--- config.mk ---
export PLATFORM = ihp-sg13g2
export DESIGN_NAME = bus_dev_endpoint_flat
export DESIGN_NICKNAME = d
export VERILOG_FILES = /design/src/rtl/bus_dev_pkg.sv /design/src/rtl/bus_dev_if.sv /design/src/rtl/bus_dev_fifo.sv /design/src/rtl/bus_dev_endpoint.sv /design/src/flat_wrapper.sv
export SDC_FILE = /design/constraint.sdc
export NUM_CORES = 1
export LEC_CHECK = 0
export ABC_AREA = 1
export ABC_CLOCK_PERIOD_IN_PS = 3900
export BUFFER_PORTS_ARGS = -buffer_cell sg13g2_buf_2
export CAP_MARGIN = 0
export CELL_PAD_IN_SITES_DETAIL_PLACEMENT = 1
export CELL_PAD_IN_SITES_GLOBAL_PLACEMENT = 2
export CORE_MARGIN = 18
export CORE_UTILIZATION = 43
export CTS_CLUSTER_SIZE = 8
export DETAILED_ROUTE_END_ITERATION = 10
export PLACE_DENSITY = 0.89
export SKIP_CTS_REPAIR_TIMING = 1
export SYNTH_ARGS = -nofsm -noshare
export SYNTH_HDL_FRONTEND = slang
export SYNTH_SLANG_ARGS = --single-unit
--- constraint.sdc ---
create_clock -name clk -period 3.9 [get_ports clk]
set_input_delay 0.195 -clock clk [delete_from_list [all_inputs] [get_ports clk]]
set_output_delay 0.195 -clock clk [all_outputs]
set_load 0.01 [all_outputs]
--- src/rtl/bus_dev_pkg.sv ---
// bus_dev_pkg: shared ID width, broadcast ID and destination-field extraction
package bus_dev_pkg;
  localparam int ID_W = 8;
  localparam logic [ID_W-1:0] BCAST_ID = 8'hFF;
  localparam int MAX_PKT_W = 64;
  function automatic logic [ID_W-1:0] dest_of(input logic [MAX_PKT_W-1:0] pkt, input int pkt_w);
    return pkt[pkt_w-1 -: ID_W];
  endfunction
endpackage

--- src/rtl/bus_dev_if.sv ---
// bus_dev_if: host-side and bus-side signals of one device endpoint
interface bus_dev_if #(parameter int pckg_sz = 16, parameter int depth = 8);
  localparam int CW = $clog2(depth) + 1;
  logic               host_push;
  logic [pckg_sz-1:0] host_din;
  logic               host_full;
  logic               host_pop;
  logic [pckg_sz-1:0] host_dout;
  logic               host_valid;
  logic               pndng;
  logic [pckg_sz-1:0] D_pop;
  logic               pop;
  logic               push;
  logic [pckg_sz-1:0] D_push;
  logic [CW-1:0]      tx_count;
  logic [CW-1:0]      rx_count;
  logic [7:0]         rx_drop_cnt;
  logic [7:0]         rx_misroute_cnt;
  logic               err;
  modport slave (
    input  host_push, host_din, host_pop, pop, push, D_push,
    output host_full, host_dout, host_valid, pndng, D_pop,
           tx_count, rx_count, rx_drop_cnt, rx_misroute_cnt, err
  );
  modport master (
    output host_push, host_din, host_pop, pop, push, D_push,
    input  host_full, host_dout, host_valid, pndng, D_pop,
           tx_count, rx_count, rx_drop_cnt, rx_misroute_cnt, err
  );
endinterface

--- src/rtl/bus_dev_fifo.sv ---
// bus_dev_fifo: synchronous FWFT FIFO with wrap-bit pointers and ovf/udf pulses
module bus_dev_fifo #(
  parameter int width = 16,
  parameter int depth = 8
) (
  input  logic                   clk,
  input  logic                   reset,
  input  logic                   push,
  input  logic [width-1:0]       din,
  input  logic                   pop,
  output logic [width-1:0]       dout,
  output logic                   full,
  output logic                   empty,
  output logic [$clog2(depth):0] count,
  output logic                   ovf,
  output logic                   udf
);
  localparam int AW = $clog2(depth);
  logic [width-1:0] r_mem [depth];
  logic [AW:0]      r_wr, r_rd;
  logic             w_wr, w_rd;
  assign full  = (r_wr[AW] != r_rd[AW]) && (r_wr[AW-1:0] == r_rd[AW-1:0]);
  assign empty = r_wr == r_rd;
  assign count = r_wr - r_rd;
  // full/empty are pre-edge state, so a same-cycle pop never makes room for a push
  assign w_wr  = push && !full;
  assign w_rd  = pop && !empty;
  assign ovf   = push && full;
  assign udf   = pop && empty;
  assign dout  = empty ? '0 : r_mem[r_rd[AW-1:0]];
  always_ff @(posedge clk) begin
    if (reset) begin
      r_wr <= '0;
      r_rd <= '0;
    end else begin
      if (w_wr) begin
        r_mem[r_wr[AW-1:0]] <= din;
        r_wr <= r_wr + 1'b1;
      end
      if (w_rd) r_rd <= r_rd + 1'b1;
    end
  end
endmodule

--- src/rtl/bus_dev_endpoint.sv ---
// bus_dev_endpoint: device-side TX/RX queues with destination-ID filter for the broadcast bus
module bus_dev_endpoint
  import bus_dev_pkg::*;
#(
  parameter int              pckg_sz = 16,
  parameter int              depth   = 8,
  parameter logic [ID_W-1:0] id      = 8'h00,
  parameter logic [ID_W-1:0] bcast   = BCAST_ID
) (
  input logic      clk,
  input logic      reset,
  bus_dev_if.slave bus
);
  logic [ID_W-1:0] w_dest;
  logic            w_dest_ok, w_hit, w_misroute;
  logic            w_tx_empty, w_tx_ovf, w_tx_udf;
  logic            w_rx_empty, w_rx_ovf, w_rx_udf, w_unused_rx_full;
  logic [7:0]      r_drop, r_misroute;
  logic            r_err;
  assign w_dest     = dest_of(MAX_PKT_W'(bus.D_push), pckg_sz);
  assign w_dest_ok  = (w_dest == id) || (w_dest == bcast);
  assign w_hit      = bus.push && w_dest_ok;
  assign w_misroute = bus.push && !w_dest_ok;
  bus_dev_fifo #(.width(pckg_sz), .depth(depth)) u_tx (
    .clk(clk), .reset(reset),
    .push(bus.host_push), .din(bus.host_din),
    .pop(bus.pop), .dout(bus.D_pop),
    .full(bus.host_full), .empty(w_tx_empty), .count(bus.tx_count),
    .ovf(w_tx_ovf), .udf(w_tx_udf)
  );
  bus_dev_fifo #(.width(pckg_sz), .depth(depth)) u_rx (
    .clk(clk), .reset(reset),
    .push(w_hit), .din(bus.D_push),
    .pop(bus.host_pop), .dout(bus.host_dout),
    .full(w_unused_rx_full), .empty(w_rx_empty), .count(bus.rx_count),
    .ovf(w_rx_ovf), .udf(w_rx_udf)
  );
  assign bus.pndng           = !w_tx_empty;
  assign bus.host_valid      = !w_rx_empty;
  assign bus.rx_drop_cnt     = r_drop;
  assign bus.rx_misroute_cnt = r_misroute;
  assign bus.err             = r_err;
  // RX overflow is flow-control loss, counted but not a protocol error
  always_ff @(posedge clk) begin
    if (reset) begin
      r_drop     <= '0;
      r_misroute <= '0;
      r_err      <= 1'b0;
    end else begin
      if (w_rx_ovf && r_drop != 8'hFF) r_drop <= r_drop + 8'd1;
      if (w_misroute && r_misroute != 8'hFF) r_misroute <= r_misroute + 8'd1;
      r_err <= r_err | w_tx_ovf | w_tx_udf | w_rx_udf;
    end
  end
endmodule

--- src/flat_wrapper.sv ---
// flat-port wrapper written by rule: the top's interface ports become plain ports
module bus_dev_endpoint_flat import bus_dev_pkg::*;
#(
  parameter int              pckg_sz = 16,
  parameter int              depth   = 8,
  parameter logic [ID_W-1:0] id      = 8'h00,
  parameter logic [ID_W-1:0] bcast   = BCAST_ID
)
  (clk, reset, bus_host_push, bus_host_din, bus_host_pop, bus_pop, bus_push, bus_D_push, bus_host_full, bus_host_dout, bus_host_valid, bus_pndng, bus_D_pop, bus_tx_count, bus_rx_count, bus_rx_drop_cnt, bus_rx_misroute_cnt, bus_err);
  bus_dev_if #(.pckg_sz(pckg_sz), .depth(depth)) bus_i ();
  input logic clk;
  input logic reset;
  input wire logic [$bits(bus_i.host_push)-1:0] bus_host_push;
  input wire logic [$bits(bus_i.host_din)-1:0] bus_host_din;
  input wire logic [$bits(bus_i.host_pop)-1:0] bus_host_pop;
  input wire logic [$bits(bus_i.pop)-1:0] bus_pop;
  input wire logic [$bits(bus_i.push)-1:0] bus_push;
  input wire logic [$bits(bus_i.D_push)-1:0] bus_D_push;
  output wire logic [$bits(bus_i.host_full)-1:0] bus_host_full;
  output wire logic [$bits(bus_i.host_dout)-1:0] bus_host_dout;
  output wire logic [$bits(bus_i.host_valid)-1:0] bus_host_valid;
  output wire logic [$bits(bus_i.pndng)-1:0] bus_pndng;
  output wire logic [$bits(bus_i.D_pop)-1:0] bus_D_pop;
  output wire logic [$bits(bus_i.tx_count)-1:0] bus_tx_count;
  output wire logic [$bits(bus_i.rx_count)-1:0] bus_rx_count;
  output wire logic [$bits(bus_i.rx_drop_cnt)-1:0] bus_rx_drop_cnt;
  output wire logic [$bits(bus_i.rx_misroute_cnt)-1:0] bus_rx_misroute_cnt;
  output wire logic [$bits(bus_i.err)-1:0] bus_err;
  assign bus_i.host_push = bus_host_push;
  assign bus_i.host_din = bus_host_din;
  assign bus_i.host_pop = bus_host_pop;
  assign bus_i.pop = bus_pop;
  assign bus_i.push = bus_push;
  assign bus_i.D_push = bus_D_push;
  assign bus_host_full = bus_i.host_full;
  assign bus_host_dout = bus_i.host_dout;
  assign bus_host_valid = bus_i.host_valid;
  assign bus_pndng = bus_i.pndng;
  assign bus_D_pop = bus_i.D_pop;
  assign bus_tx_count = bus_i.tx_count;
  assign bus_rx_count = bus_i.rx_count;
  assign bus_rx_drop_cnt = bus_i.rx_drop_cnt;
  assign bus_rx_misroute_cnt = bus_i.rx_misroute_cnt;
  assign bus_err = bus_i.err;
  bus_dev_endpoint #(.pckg_sz(pckg_sz), .depth(depth), .id(id), .bcast(bcast)) u_core (.clk(clk), .reset(reset), .bus(bus_i));
endmodule
After elaboration in Yosys (flattened, before gate mapping)
Memory sizes are Yosys's and may differ from the RTL's. A register that Yosys moved wholly into a read port is not among the register bits.
Index checks and enable logic that the tools add are counted.

cells by class
  add/subtract/negate cells = 8
  equal/unequal tests = 9
  muxes and demuxes = 12
  bitwise operators = 3
  reduce and logical (&&, ||, !) cells = 21

operators with widths
  operator                                      count
  2-to-1 mux 16 bit                             2
  adder 4 x 1 -> 4 bit, second input constant   4
  adder 8 x 1 -> 8 bit, second input constant   2
  inequality test 8 bit, second input constant  2
  logical AND 1 bit                             14
  2-to-1 mux 3 bit                              4
  equality test 4 bit                           2
  equality test 8 bit, second input constant    1
  zero test 8 bit                               1
  subtractor 4 bit                              2
  equality test 3 bit                           2
  2-to-1 mux 1 bit                              6
  zero test 1 bit                               5
  bitwise OR 1 bit                              3
  inequality test 1 bit                         2
  logical OR 1 bit                              1

word-level totals
  register bits after elaboration = 33
  RAM bits = 256
  bits of input ports = 38
  output and inout port bits = 60
  memories = 2

memories
  memory             depth  bits a word  rd ports  clocked after Yosys merged registers in  write ports  line                source
  u_core.u_rx.r_mem  8      16           1         1                                        1            bus_dev_fifo.sv:19  logic [width-1:0] r_mem [depth];
  u_core.u_tx.r_mem  8      16           1         1                                        1            bus_dev_fifo.sv:19

Logic depth before layout (Yosys ltp)
Gate-level depths: netlist of run 1.

  word-level depth = 7
  mapped depth = 13

By module
A second synthesis of run 1 with hierarchy kept.

second synthesis, totals
  cells, all modules = 1,803
  area total of the unflattened synthesis = 28,673.6 um2

modules (own cells, without submodules)
  module                       instances  cells each  area each (um2)  seq. area each (um2)
  bus_dev_fifo at u_core.u_rx  1          837         13,489.5         6,809.4
  bus_dev_fifo at u_core.u_tx  1          833         13,382.4         6,809.4
  bus_dev_endpoint             1          133         1,801.7          832.8

Least setup slack after synthesis of run 1
No wires, ideal clock.

  path type = register to register
  from = register u_core.u_tx.r_rd[1]
  to = memory u_core.u_tx.r_mem[6][10]
  setup time = 0.120 ns
  arrival time = 1.169 ns
  required time = 3.780 ns
  slack = 2.611 ns
  stages on the path, launching flop included = 12
  buffers on the path = 4
  clock period less this slack = 1.289 ns
  path through = dfrbpq_1 > buf_8 > xnor2_1 > nand2_1 > nor3_1 > nor3_1 > buf_4 > nand3_1 > buf_4 > buf_8 > nand2_1 > nand2_1

on the way
  word-level cells in the longest chain between the ends = 7

RTL lines
  what                                    line                source
  start, declared                         bus_dev_fifo.sv:20  logic [AW:0] r_wr, r_rd;
  start signal, assigned                  bus_dev_fifo.sv:40  if (w_rd) r_rd <= r_rd + 1'b1;
  equality test 3 bit                     bus_dev_fifo.sv:22  assign full = (r_wr[AW] != r_rd[AW]) && (r_wr[AW-1:0] == r_rd[AW-1:0]);
  logical AND 1 bit                       bus_dev_fifo.sv:22
  named net bus_host_full                 flat_wrapper.sv:19  output wire logic [$bits(bus_i.host_full)-1:0] bus_host_full;
  zero test 1 bit                         bus_dev_fifo.sv:26  assign w_wr = push && !full;
  logical AND 1 bit                       bus_dev_fifo.sv:26
  2-to-1 mux 1 bit                        bus_dev_fifo.sv:36  if (w_wr) begin
  2-to-1 mux 1 bit                        bus_dev_fifo.sv:32  if (reset) begin
  2-to-1 mux 1 bit (implied by the code)  bus_dev_fifo.sv:37  r_mem[r_wr[AW-1:0]] <= din;
  end, declared                           bus_dev_fifo.sv:19

The timed path passes the listed nets, and every way through them passes these cells.

==> reports/metrics.yaml, run 1 <==
finish:
  synthToLayoutAreaGrowth_pct: 17.7
  final_nets: 2308
  fin_area_mm2: 0.0324
  drive_above_1_share_pct: 8.98
  n_antenna_cell: 0
clock_network:
  clk_path_buf_depth: 3
  numCtsBuffers: 46
  cts.sinks: 295
  insertion_delay_ps: 310
  htreeDepth: 3
  cts_tree: "done"
  cts_root_buf: "buf_8"
  path_clk_slew_ps: 30
placed_design:
  dpl-instance-area_mm2: 0.0304
  io_buffers: 97
  hpwl_mm: 47.2
  gp_congestion: 0.506
job:
  drv_cap: 0
global_routing:
  grt_pass1_wl_mm: 94.9
  grt_pass1_vias: 13900
  track_usage_pct: 9.40
  grt_max_degree: 9
  grt-ovfl-total: 0
  antenna_found_initial: 0
route:
  remaining_drc_errors: 0
  dr_wl_metal3_mm: 27.2
  totalWireLength_mm: 59.9
  ant_nets: 0
  wl_metal2_mm: 31.7
  wl_per_cell_um: 26.4
  dr_total_vias: 12700
  viasPerCell: 5.58
  metal4WireLength_mm: 1.00
  drtPass1Iterations: 4
  drt_iter0_drc: 600
critical_path:
  worstPathMaxFanout: 8
  crit_type: "reg2out"
  cpMostUsedCell: "buf_1"
  crit_slowest_cell: "buf_1"
  worstPathRequired_ps: 3700
  r2r_slack_ps: 1780
  start_kind: "flop"
  cp.arrival_ps: 2160
  cp-end-kind: "primary output"
  path_cells: "inv_1, buf_1, buf_1, buf_1, buf_1, buf_1, o21ai_1, o21ai_1, o21ai_1, a21oi_1, buf_2"
  max_stage_delay_ps: 210
sta:
  drv_slew: 0
  rsz0062_at_grt: "false"
  setup_viol: 0
  clock_skew_ps: 11.7
  maxSlewHeadroom_pct: 78.7
  setup-tns-final_ps: 0
  max_clock_freq_ghz: 0.425
  drv_fanout: 0
  period_share_pct: 60.3
  tightestPinTransition_ps: 535
  period_needed_ps: 2350
  finalHoldViolCount: 0
worst_hold_path:
  hold_class: "in2reg"
synth:
  synthCells: 1810
  ys_ff_latch: 295
  ys_top_cells_by_area: "dfrbpq_1, nand2_1, o21ai_1, a21oi_1, nor2_1"
  synth_seq_area_share_pct: 52.5
  netlist.area_leader.share_pct: 52.5
  synth_commonest_cells: "nand2_1, dfrbpq_1, o21ai_1"
  synth_area_mm2: 0.0275
  yosysTopAreaCell: "dfrbpq_1"
  syn_area_per_cell_um2: 15.2
  synth.most_common_cell: "nand2_1"
  ys.flop_type: "dfrbpq_1"
  ys.warnings.count: 1
  synth_cell_type_count: 26
status:
  status: "complete, no violations"
floorplanning:
  die_h_um: 289
  dieWidth_um: 289
  start_util_pct: 43.7
  nWellTaps: 0
  num_io_pins: 98
  dieArea_mm2: 0.0836
  fp-row-count: 66
  coreArea_mm2: 0.0630
pwr:
  ir_worst_vdd_mv: 5.49
  cellLeakagePower_nw: 1840
  power_density_mw_per_mm2: 230
==> placed cells by master (no fill, tap or decap) <==
| master | netlist | routed |
|---|---|---|
| nand2_1 | 435 | 435 |
| dfrbpq_1 | 295 | 295 |
| tiehi | 1 | 295 |
| o21ai_1 | 197 | 197 |
| buf_1 | 87 | 166 |
| nor2_1 | 124 | 124 |
| inv_1 | 120 | 121 |
| a21oi_1 | 118 | 118 |
| nand3_1 | 97 | 97 |
| buf_2 | 35 | 97 |
| nand4_1 | 64 | 64 |
| nand2_2 | 53 | 53 |
| buf_16 | 0 | 40 |
| nand2b_1 | 37 | 37 |
| a22oi_1 | 33 | 33 |
| mux2_1 | 32 | 32 |
| nor3_1 | 19 | 19 |
| xnor2_1 | 18 | 18 |
| xor2_1 | 11 | 11 |
| buf_8 | 9 | 9 |
| nor2b_1 | 4 | 4 |
| nor3_2 | 2 | 2 |
| nor2_2 | 2 | 2 |
| or2_1 | 1 | 1 |
| a21oi_2 | 1 | 1 |
| nand3b_1 | 1 | 1 |
==> area by class of cell <==
type	instances	area [µm²]
Fill cell	4436	30600
Tie cell	295	2140
Clock inverter	1	5.44
Clock buffer	49	2030
Inverter	120	653
Sequential cell	295	14500
Multi-Input combinational cell	1249	11100
Timing Repair Buffer	263	2080
==> power by group <==
group          internal (mW)  switching (mW)
combinational          0.173           0.305
clock                   1.66           0.911
sequential              4.35          0.0730
total                   6.18            1.29
==> logic make-up (layout without fill, tap and decap cells) <==
logic type / count (synthesis) / in the layout / share of synthesized area [%]
muxes: 32 / 32 / 2.11
DFF: 295 / 295 / 52.5
and+or+nand+nor: 839 / 839 / 24.8
other: 1 / 295 / 0.0264
xor gates and xnor gates: 29 / 29 / 1.53
buffers and inverters: 265 / 433 / 7.33
AOI/OAI and AO/OA: 349 / 349 / 11.7
==> critical path, delay by kind of cell, from the launching register on <==
kind / cells / cell delay [ps]
AO/OA/AOI/OAI: 4 / 420
buffers and inverters: 7 / 1270
flip-flops: 1 / 160
==> stage by stage <==
step | hold WS (ps) | util [%] | power (mW) | worst slack (ps) | std cells
final | 92.3 | 51.5 | 7.47 | 1550 | 2272
after detailed placement | 280 | 48.3 | 4.94 | 1770 | 2222
after global routing | 57.6 | 51.5 | 7.69 | 1310 | 2272
after global placement | 276 | 48.3 | 4.92 | 1870 | 2222
after CTS | 62.8 | 51.5 | 7.49 | 1500 | 2272
after floorplan | 263 | - | 4.75 | 2610 | 2104
==> routing by layer <==
metal	vias to the layer above	track usage [%]	share of wire [%]
Metal5	-	0	0
Metal4	0	0.0920	1.7
Metal3	140	15.5	45
Metal2	5754	22.8	53
Metal1	6795	-	-
==> registers in the layout, summed over array words and instances (netlist names), named ones only <==
signal	count
u_core.u_tx.r_wr	4
u_core.u_rx.r_wr	4
u_core.u_tx.r_mem	128
u_core.bus.rx_drop_cnt	8
u_core.bus.err	1
u_core.bus.rx_misroute_cnt	8
u_core.u_rx.r_rd	4
u_core.u_tx.r_rd	4
u_core.u_rx.r_mem	128
==> worst paths after layout <==
| check | from | end | cells past startpoint |
|---|---|---|---|
| worst max register to register | u_core.u_tx.r_wr[1] | u_core.u_tx.r_mem[1][9] | 11 |
| worst min-delay path | bus_D_push[13] | u_core.u_rx.r_mem[7][13] | 3 |
| worst min register to register | u_core.u_rx.r_mem[1][9] | u_core.u_rx.r_mem[1][9] | 2 |
| worst max-delay path | flop | bus_D_pop[9] | 11 |
Note: power is estimated with default switching activity, not from simulation.
==> run 2: changes to the inputs <==
--- a/config.mk
+++ b/config.mk
@@ -6,16 +6,16 @@
 export NUM_CORES = 1
 export LEC_CHECK = 0
 export ABC_AREA = 1
-export ABC_CLOCK_PERIOD_IN_PS = 3900
+export ABC_CLOCK_PERIOD_IN_PS = 1960
 export BUFFER_PORTS_ARGS = -buffer_cell sg13g2_buf_2
 export CAP_MARGIN = 0
 export CELL_PAD_IN_SITES_DETAIL_PLACEMENT = 1
 export CELL_PAD_IN_SITES_GLOBAL_PLACEMENT = 2
 export CORE_MARGIN = 18
-export CORE_UTILIZATION = 43
+export CORE_UTILIZATION = 36
 export CTS_CLUSTER_SIZE = 8
 export DETAILED_ROUTE_END_ITERATION = 10
-export PLACE_DENSITY = 0.89
+export PLACE_DENSITY = 0.8
 export SKIP_CTS_REPAIR_TIMING = 1
 export SYNTH_ARGS = -nofsm -noshare
 export SYNTH_HDL_FRONTEND = slang
==> constraint.sdc (replaced) <==
create_clock -name clk -period 1.96 [get_ports clk]
set_input_delay 0.098 -clock clk [delete_from_list [all_inputs] [get_ports clk]]
set_output_delay 0.098 -clock clk [all_outputs]
set_load 0.01 [all_outputs]
==> run 2 against run 1 <==
  * Clock skew decreased by 1.4 ps
  * Critical path depth increased by 3
  * Worst setup slack got worse by 1300 ps
  * First-iteration DRC count decreased by 29%
  * Flip-flop and latch count unchanged
  * Sequential power increased by 99%
  * Count of clock-buffer cells in the layout unchanged
  * Clock power increased by 98%
  * Highest routed layer unchanged
  * Wire length increased by 1.8%
==> reports/metrics.yaml, run 2 (synthesis gave the netlist of run 1 again) <==
sta:
  rsz0062_at_grt: "false"
  drv_fanout: 0  # unchanged
  holdWs_ps: 17.8  # -74.4 ps
  max_clock_freq_ghz: 0.577
  setup_slack_ps: 226  # -1320 ps
  finalHoldViolCount: 0  # unchanged
  clock_skew_ps: 10.4  # -1.37 ps
  drv_slew: 0  # unchanged
  setup_viol: 0  # unchanged
  period_share_pct: 88.5
  period_needed_ps: 1730
  tightestPinTransition_ps: 442  # -93.3 ps
  maxSlewHeadroom_pct: 82.4  # +3.7 points
pwr:
  clockPowerShare_pct: 34.2  # -0.2 points
  switching_share_pct: 17.3  # +0.021 points
  cellLeakagePower_nw: 2570  # +40%
  intPower_mw: 12.3  # +99%
  seqPwrFrac_pct: 59.1  # about the same
  comb_power_share_pct: 6.7  # +0.3 points
  ir_worst_vdd_mv: 9.44  # +72%
  p_sw_mw: 2.57  # +100%
  power_density_mw_per_mm2: 452  # +96%
route:
  wl_per_cell_um: 26.4  # about the same
  viasPerCell: 5.50  # -1.5%
  dr_total_vias: 12700  # +0.37%
  totalWireLength_mm: 61.0  # +1.8%
  ant_nets: 0  # unchanged
  remaining_drc_errors: 0  # unchanged
  drt_iter0_drc: 424  # -29%
  drtPass1Iterations: 4  # unchanged
finish:
  drive_above_1_share_pct: 9.68  # +0.70 points
  final_common_cell: "nand2_1"
  area.sequential_mm2: 0.0145  # about the same
  final_nets: 2351  # +1.9%
  nFillCells: 5323  # +20%
  synthToLayoutAreaGrowth_pct: 19.7
  final_cell_mix: "nand2_1, tiehi, dfrbpq_1"
  n_antenna_cell: 0  # unchanged
  multi_input_area_mm2: 0.0111  # about the same
floorplanning:
  dieWidth_um: 313  # +8.1%
  dieArea_mm2: 0.0977  # +17%
  coreArea_mm2: 0.0751  # +19%
  fp-row-count: 72  # +9.1%
  die_h_um: 313  # +8.1%
  num_io_pins: 98  # unchanged
  nWellTaps: 0  # unchanged
  start_util_pct: 36.7  # -7.1 points
critical_path:
  crit_type: "in2reg"
  start_kind: "input pin"
  worstPathRequired_ps: 2150  # -1550 ps
  worstSetupStartpoint: "bus_D_push[9]"
  timing.rr.start: "u_core.u_rx.r_rd[1]"
  cp.arrival_ps: 1930  # -230 ps
  worstPathMaxFanout: 8  # unchanged
  r2r_slack_ps: 240  # -1540 ps
  cp-end-kind: "flop"
status:
  status: "complete, no violations"
clock_network:
  cts_tree: "done"
  cts_root_buf: "buf_8"
  cts.sinks: 295  # unchanged
  insertion_delay_ps: 320  # about the same
  numCtsBuffers: 46  # unchanged
  clk_path_buf_depth: 3  # unchanged
  htreeDepth: 3  # unchanged
  path_clk_slew_ps: 30  # about the same
placed_design:
  hpwl_mm: 48.5  # +2.8%
  io_buffers: 97  # unchanged
  gp_congestion: 0.484  # -4.3%
  pre_cts_ws_ps: 233  # -1540 ps
global_routing:
  grt-ovfl-total: 0  # unchanged
  grt_pass1_vias: 13800  # -1.2%
  grt_pass1_wl_mm: 95.1  # +0.26%
  track_usage_pct: 8.15  # -1.3 points
  grt_max_degree: 9  # unchanged
  antenna_found_initial: 0  # unchanged
job:
  drv_cap: 0  # unchanged
worst_hold_path:
  hold_start: "bus_D_push[13]"
  hold_class: "in2reg"
-- run 2: final cells by class --
type | instances | share of cell area, %
Timing Repair Buffer | 306 | 7.91
Clock buffer | 49 | 6.15
Clock inverter | 1 | 0.0165
Multi-Input combinational cell | 1249 | 33.6
Tie cell | 295 | 6.50
Inverter | 120 | 1.98
Sequential cell | 295 | 43.9
-- run 2: path summary, 6_finish.rpt --
kind	endpoint	depth (start not counted)
worst max register to register	u_core.u_rx.r_mem[5][3]	10
worst max-delay path	u_core.u_rx.r_mem[5][3]	14
worst min-delay path	u_core.u_rx.r_mem[7][13]	3
worst min register to register	u_core.u_tx.r_mem[5][2]	2
-- run 2: per-layer routing --
metal   share of wire [%]  up-vias  routed length, µm  global-route usage, %
Metal5                  0        -                  0                      0
Metal4               0.77        0                469                      0
Metal3                 50      103              30400                   14.7
Metal2                 49     5745              30100                   18.1
Metal1                  -     6888                  -                      -
-- run 2: power by group through the flow --
stage | clock [mW] | combinational (mW) | sequential, mW
floorplan | 0 | 0.628 | 8.82
global placement | 0 | 0.952 | 8.87
detailed placement | 0 | 0.972 | 8.88
CTS | 5.17 | 0.977 | 8.81
global route | 5.40 | 1.14 | 8.84
finish | 5.09 | 1.00 | 8.81
-- run 2: stage by stage --
stage / util, % / cells / area [µm²] / power (mW) / TNS (ps)
global route: 43.9 / 2315 / 33000 / 15.4 / 0
CTS: 43.5 / 2301 / 32700 / 15.0 / -3.75
finish: 43.9 / 2315 / 33000 / 14.9 / 0
detailed placement: 40.8 / 2251 / 30700 / 9.85 / 0
floorplan: - / 2104 / 29700 / 9.44 / 0
global placement: 40.8 / 2251 / 30700 / 9.82 / 0
-- run 2: critical path: stages --
cell           delay (ps)
dlygate4sd3_1         360
buf_2                 100
inv_1                  40
nand2b_1               50
nor2_1                 90
nand2_1               110
a21oi_2                90
nand2_2               140
nor2_2                190
buf_8                 140
buf_1                 150
buf_1                 190
nand3_1               120
nand2_2                50
==> run 3: changes to the inputs <==
--- a/config.mk
+++ b/config.mk
@@ -5,17 +5,17 @@
 export SDC_FILE = /design/constraint.sdc
 export NUM_CORES = 1
 export LEC_CHECK = 0
-export ABC_AREA = 1
+export ABC_AREA = 0
 export ABC_CLOCK_PERIOD_IN_PS = 1960
 export BUFFER_PORTS_ARGS = -buffer_cell sg13g2_buf_2
-export CAP_MARGIN = 0
+export CAP_MARGIN = 25
 export CELL_PAD_IN_SITES_DETAIL_PLACEMENT = 1
 export CELL_PAD_IN_SITES_GLOBAL_PLACEMENT = 2
 export CORE_MARGIN = 18
-export CORE_UTILIZATION = 36
+export CORE_UTILIZATION = 40
 export CTS_CLUSTER_SIZE = 8
 export DETAILED_ROUTE_END_ITERATION = 10
-export PLACE_DENSITY = 0.8
+export PLACE_DENSITY = 0.79
 export SKIP_CTS_REPAIR_TIMING = 1
 export SYNTH_ARGS = -nofsm -noshare
 export SYNTH_HDL_FRONTEND = slang
==> run 3 against run 2 <==
  * Design area decreased by 7.7%
  * Utilization is 4.4 points higher
  * Critical path depth shrank 6
  * Flip-flop and latch count unchanged
  * Fmax decreased by 5.9%
  * Count of clock-buffer cells in the layout stayed put
  * Clock power is essentially flat
  * Final cell count fell by 34%
==> reports/metrics.yaml, run 3 <==
status:
  status: "complete, no violations"
finish:
  n_antenna_cell: 0  # unchanged
  final_cell_mix: "dfrbpq_1, tiehi, mux2_1"
  synthToLayoutAreaGrowth_pct: 18.9
  nFillCells: 3907  # -27%
  fin_cells: 1526  # -34%
  final_nets: 1562  # -34%
  drive_above_1_share_pct: 11.3  # +1.6 points
  fin_area_mm2: 0.0304  # -7.7%
sta:
  drv_slew: 0  # unchanged
  maxSlewHeadroom_pct: 82.9  # +0.51 points
  tightestPinTransition_ps: 429  # -12.8 ps
  holdWs_ps: 43.3  # +25.5 ps
  period_needed_ps: 1840  # +109 ps
  finalHoldViolCount: 0  # unchanged
  clock_skew_ps: 11.9  # +1.51 ps
  drv_fanout: 0  # unchanged
  period_share_pct: 94.0  # +5.6 points
  setup-tns-final_ps: 0  # unchanged
  max_clock_freq_ghz: 0.543  # -5.9%
  setup_viol: 0  # unchanged
  rsz0062_at_grt: "false"
global_routing:
  grt_max_degree: 9  # unchanged
  grt_pass1_wl_mm: 72.4  # -24%
  grt_pass1_vias: 9915  # -28%
  antenna_found_initial: 0  # unchanged
  grt-ovfl-total: 0  # unchanged
  track_usage_pct: 7.40  # -0.75 points
synth:
  netlist.area_leader.share_pct: 56.5  # +4.0 points
  synth_cell_type_count: 31  # +19%
  ys_ff_latch: 295  # unchanged
  synth_commonest_cells: "dfrbpq_1, mux2_1, nand2_1"
  ys_top_cells_by_area: "dfrbpq_1, mux2_1, mux4_1, nand2_1, buf_1"
  synth.most_common_cell: "dfrbpq_1"
  synth_area_mm2: 0.0256  # -7.1%
  syn_area_per_cell_um2: 23.2  # +53%
  yosysTopAreaCell: "dfrbpq_1"
  synth_seq_area_share_pct: 56.5  # +4.0 points
  synthCells: 1101  # -39%
  ys.warnings.count: 1  # unchanged
  ys.flop_type: "dfrbpq_1"
route:
  wl_metal2_mm: 24.5  # -19%
  dr_wl_metal3_mm: 22.2  # -27%
  wl_per_cell_um: 30.9  # +17%
  drt_iter0_drc: 323  # -24%
  metal4WireLength_um: 503  # +7.2%
  dr_total_vias: 8706  # -32%
  viasPerCell: 5.71  # +3.7%
  drtPass1Iterations: 4  # unchanged
  ant_nets: 0  # unchanged
  remaining_drc_errors: 0  # unchanged
  totalWireLength_mm: 47.2  # -23%
critical_path:
  worstSetupStartpoint: "bus_D_push[11]"
  worstPathMaxFanout: 6  # -2
  path_cells: "dlygate4sd3_1, buf_2, nor4_1, a22oi_1, buf_4, nor4_2, nand4_1, mux2_1"
  cp-end-kind: "flop"
  crit_type: "in2reg"
  timing.rr.start: "u_core.u_rx.r_rd[1]"
  crit_slowest_cell: "dlygate4sd3_1"
  cp.arrival_ps: 2030  # +100 ps
  start_kind: "input pin"
  max_stage_delay_ps: 370  # about the same
  worstPathRequired_ps: 2150  # about the same
floorplanning:
  die_h_um: 289  # -7.6%
  nWellTaps: 0  # unchanged
  num_io_pins: 98  # unchanged
  coreArea_mm2: 0.0630  # -16%
  dieWidth_um: 289  # -7.6%
  start_util_pct: 40.6  # +4.0 points
  dieArea_mm2: 0.0835  # -15%
  fp-row-count: 66  # -8.3%
job:
  drv_cap: 0  # unchanged
clock_network:
  insertion_delay_ps: 310  # about the same
  cts.sinks: 295  # unchanged
  cts_tree: "done"
  clk_path_buf_depth: 3  # unchanged
  htreeDepth: 3  # unchanged
  numCtsBuffers: 46  # unchanged
  cts_root_buf: "buf_8"
  path_clk_slew_ps: 30  # about the same
placed_design:
  dpl-instance-area_mm2: 0.0283  # -7.9%
  io_buffers: 97  # unchanged
  hpwl_mm: 35.3  # -27%
  gp_congestion: 0.488  # +0.79%
  dp_cells: 1468  # -35%
worst_hold_path:
  hold_class: "in2reg"
  hold_start: "bus_host_din[1]"
pwr:
  ir_worst_vdd_mv: 11.3  # +19%
  power_density_mw_per_mm2: 501  # +11%
  cellLeakagePower_nw: 2100  # -19%
## run 3: logic make-up (layout without fill, tap and decap cells)
kind of cell              count (synthesis)  count (layout)  share of synthesized area [%]
AOI/OAI and AO/OA                        69              69                           2.59
xor gates and xnor gates                 35              35                           1.99
buffers and inverters                   146             277                           4.98
DFF                                     295             295                           56.5
muxes                                   272             272                           24.3
other                                     1             295                         0.0284
and+or+nand+nor                         283             283                           9.65
## run 3: power by group
part | switching [mW] | total [mW] | internal (mW)
registers | 0.176 | 8.92 | 8.74
clock network | 1.78 | 5.07 | 3.29
logic | 0.563 | 1.25 | 0.688
total | 2.51 | 15.2 | 12.7
## run 3: final timing paths
| path | cells after the start | slack [ps] | to |
|---|---|---|---|
| worst max-delay path | 8 | 120 | u_core.bus.rx_drop_cnt[3] |
| worst min-delay path | 2 | 40 | u_core.u_tx.r_mem[6][1] |
| worst max register to register | 5 | 210 | u_core.bus.rx_drop_cnt[3] |
| worst min register to register | 2 | 280 | u_core.u_rx.r_mem[3][15] |
## run 3: cell type report
cell class,instances,area [µm²],share of cell area [%]
Sequential cell,295,14500,47.5
Multi-Input combinational cell,659,9850,32.4
Tie cell,295,2140,7.04
Clock buffer,49,2030,6.66
Timing Repair Buffer,197,1770,5.83
Inverter,30,163,0.537
Clock inverter,1,5.44,0.0179
## run 3: worst max-delay path, delay by kind of cell
kind / cells / cell delay [ps]
compound gates: 1 / 310
mux: 1 / 160
buf+inv: 3 / 620
simple gates: 3 / 840
## run 3: routing by layer
metal	up-vias	share of wire [%]	global-route usage [%]
Metal1	4676	-	-
Metal2	3968	52	17.4
Metal3	62	47	12.6
Metal4	0	1.1	0
Metal5	-	0	0
## run 3: through the flow
| step | worst slack (ps) | utilization, % | power (mW) |
|---|---|---|---|
| after global placement | 238 | 44.9 | 10.2 |
| final | 117 | 48.3 | 15.2 |
| after floorplan | 509 | - | 9.82 |
| after global routing | 21.7 | 48.3 | 15.7 |
| after detailed placement | 206 | 44.9 | 10.2 |
| after CTS | 183 | 48.1 | 15.3 |
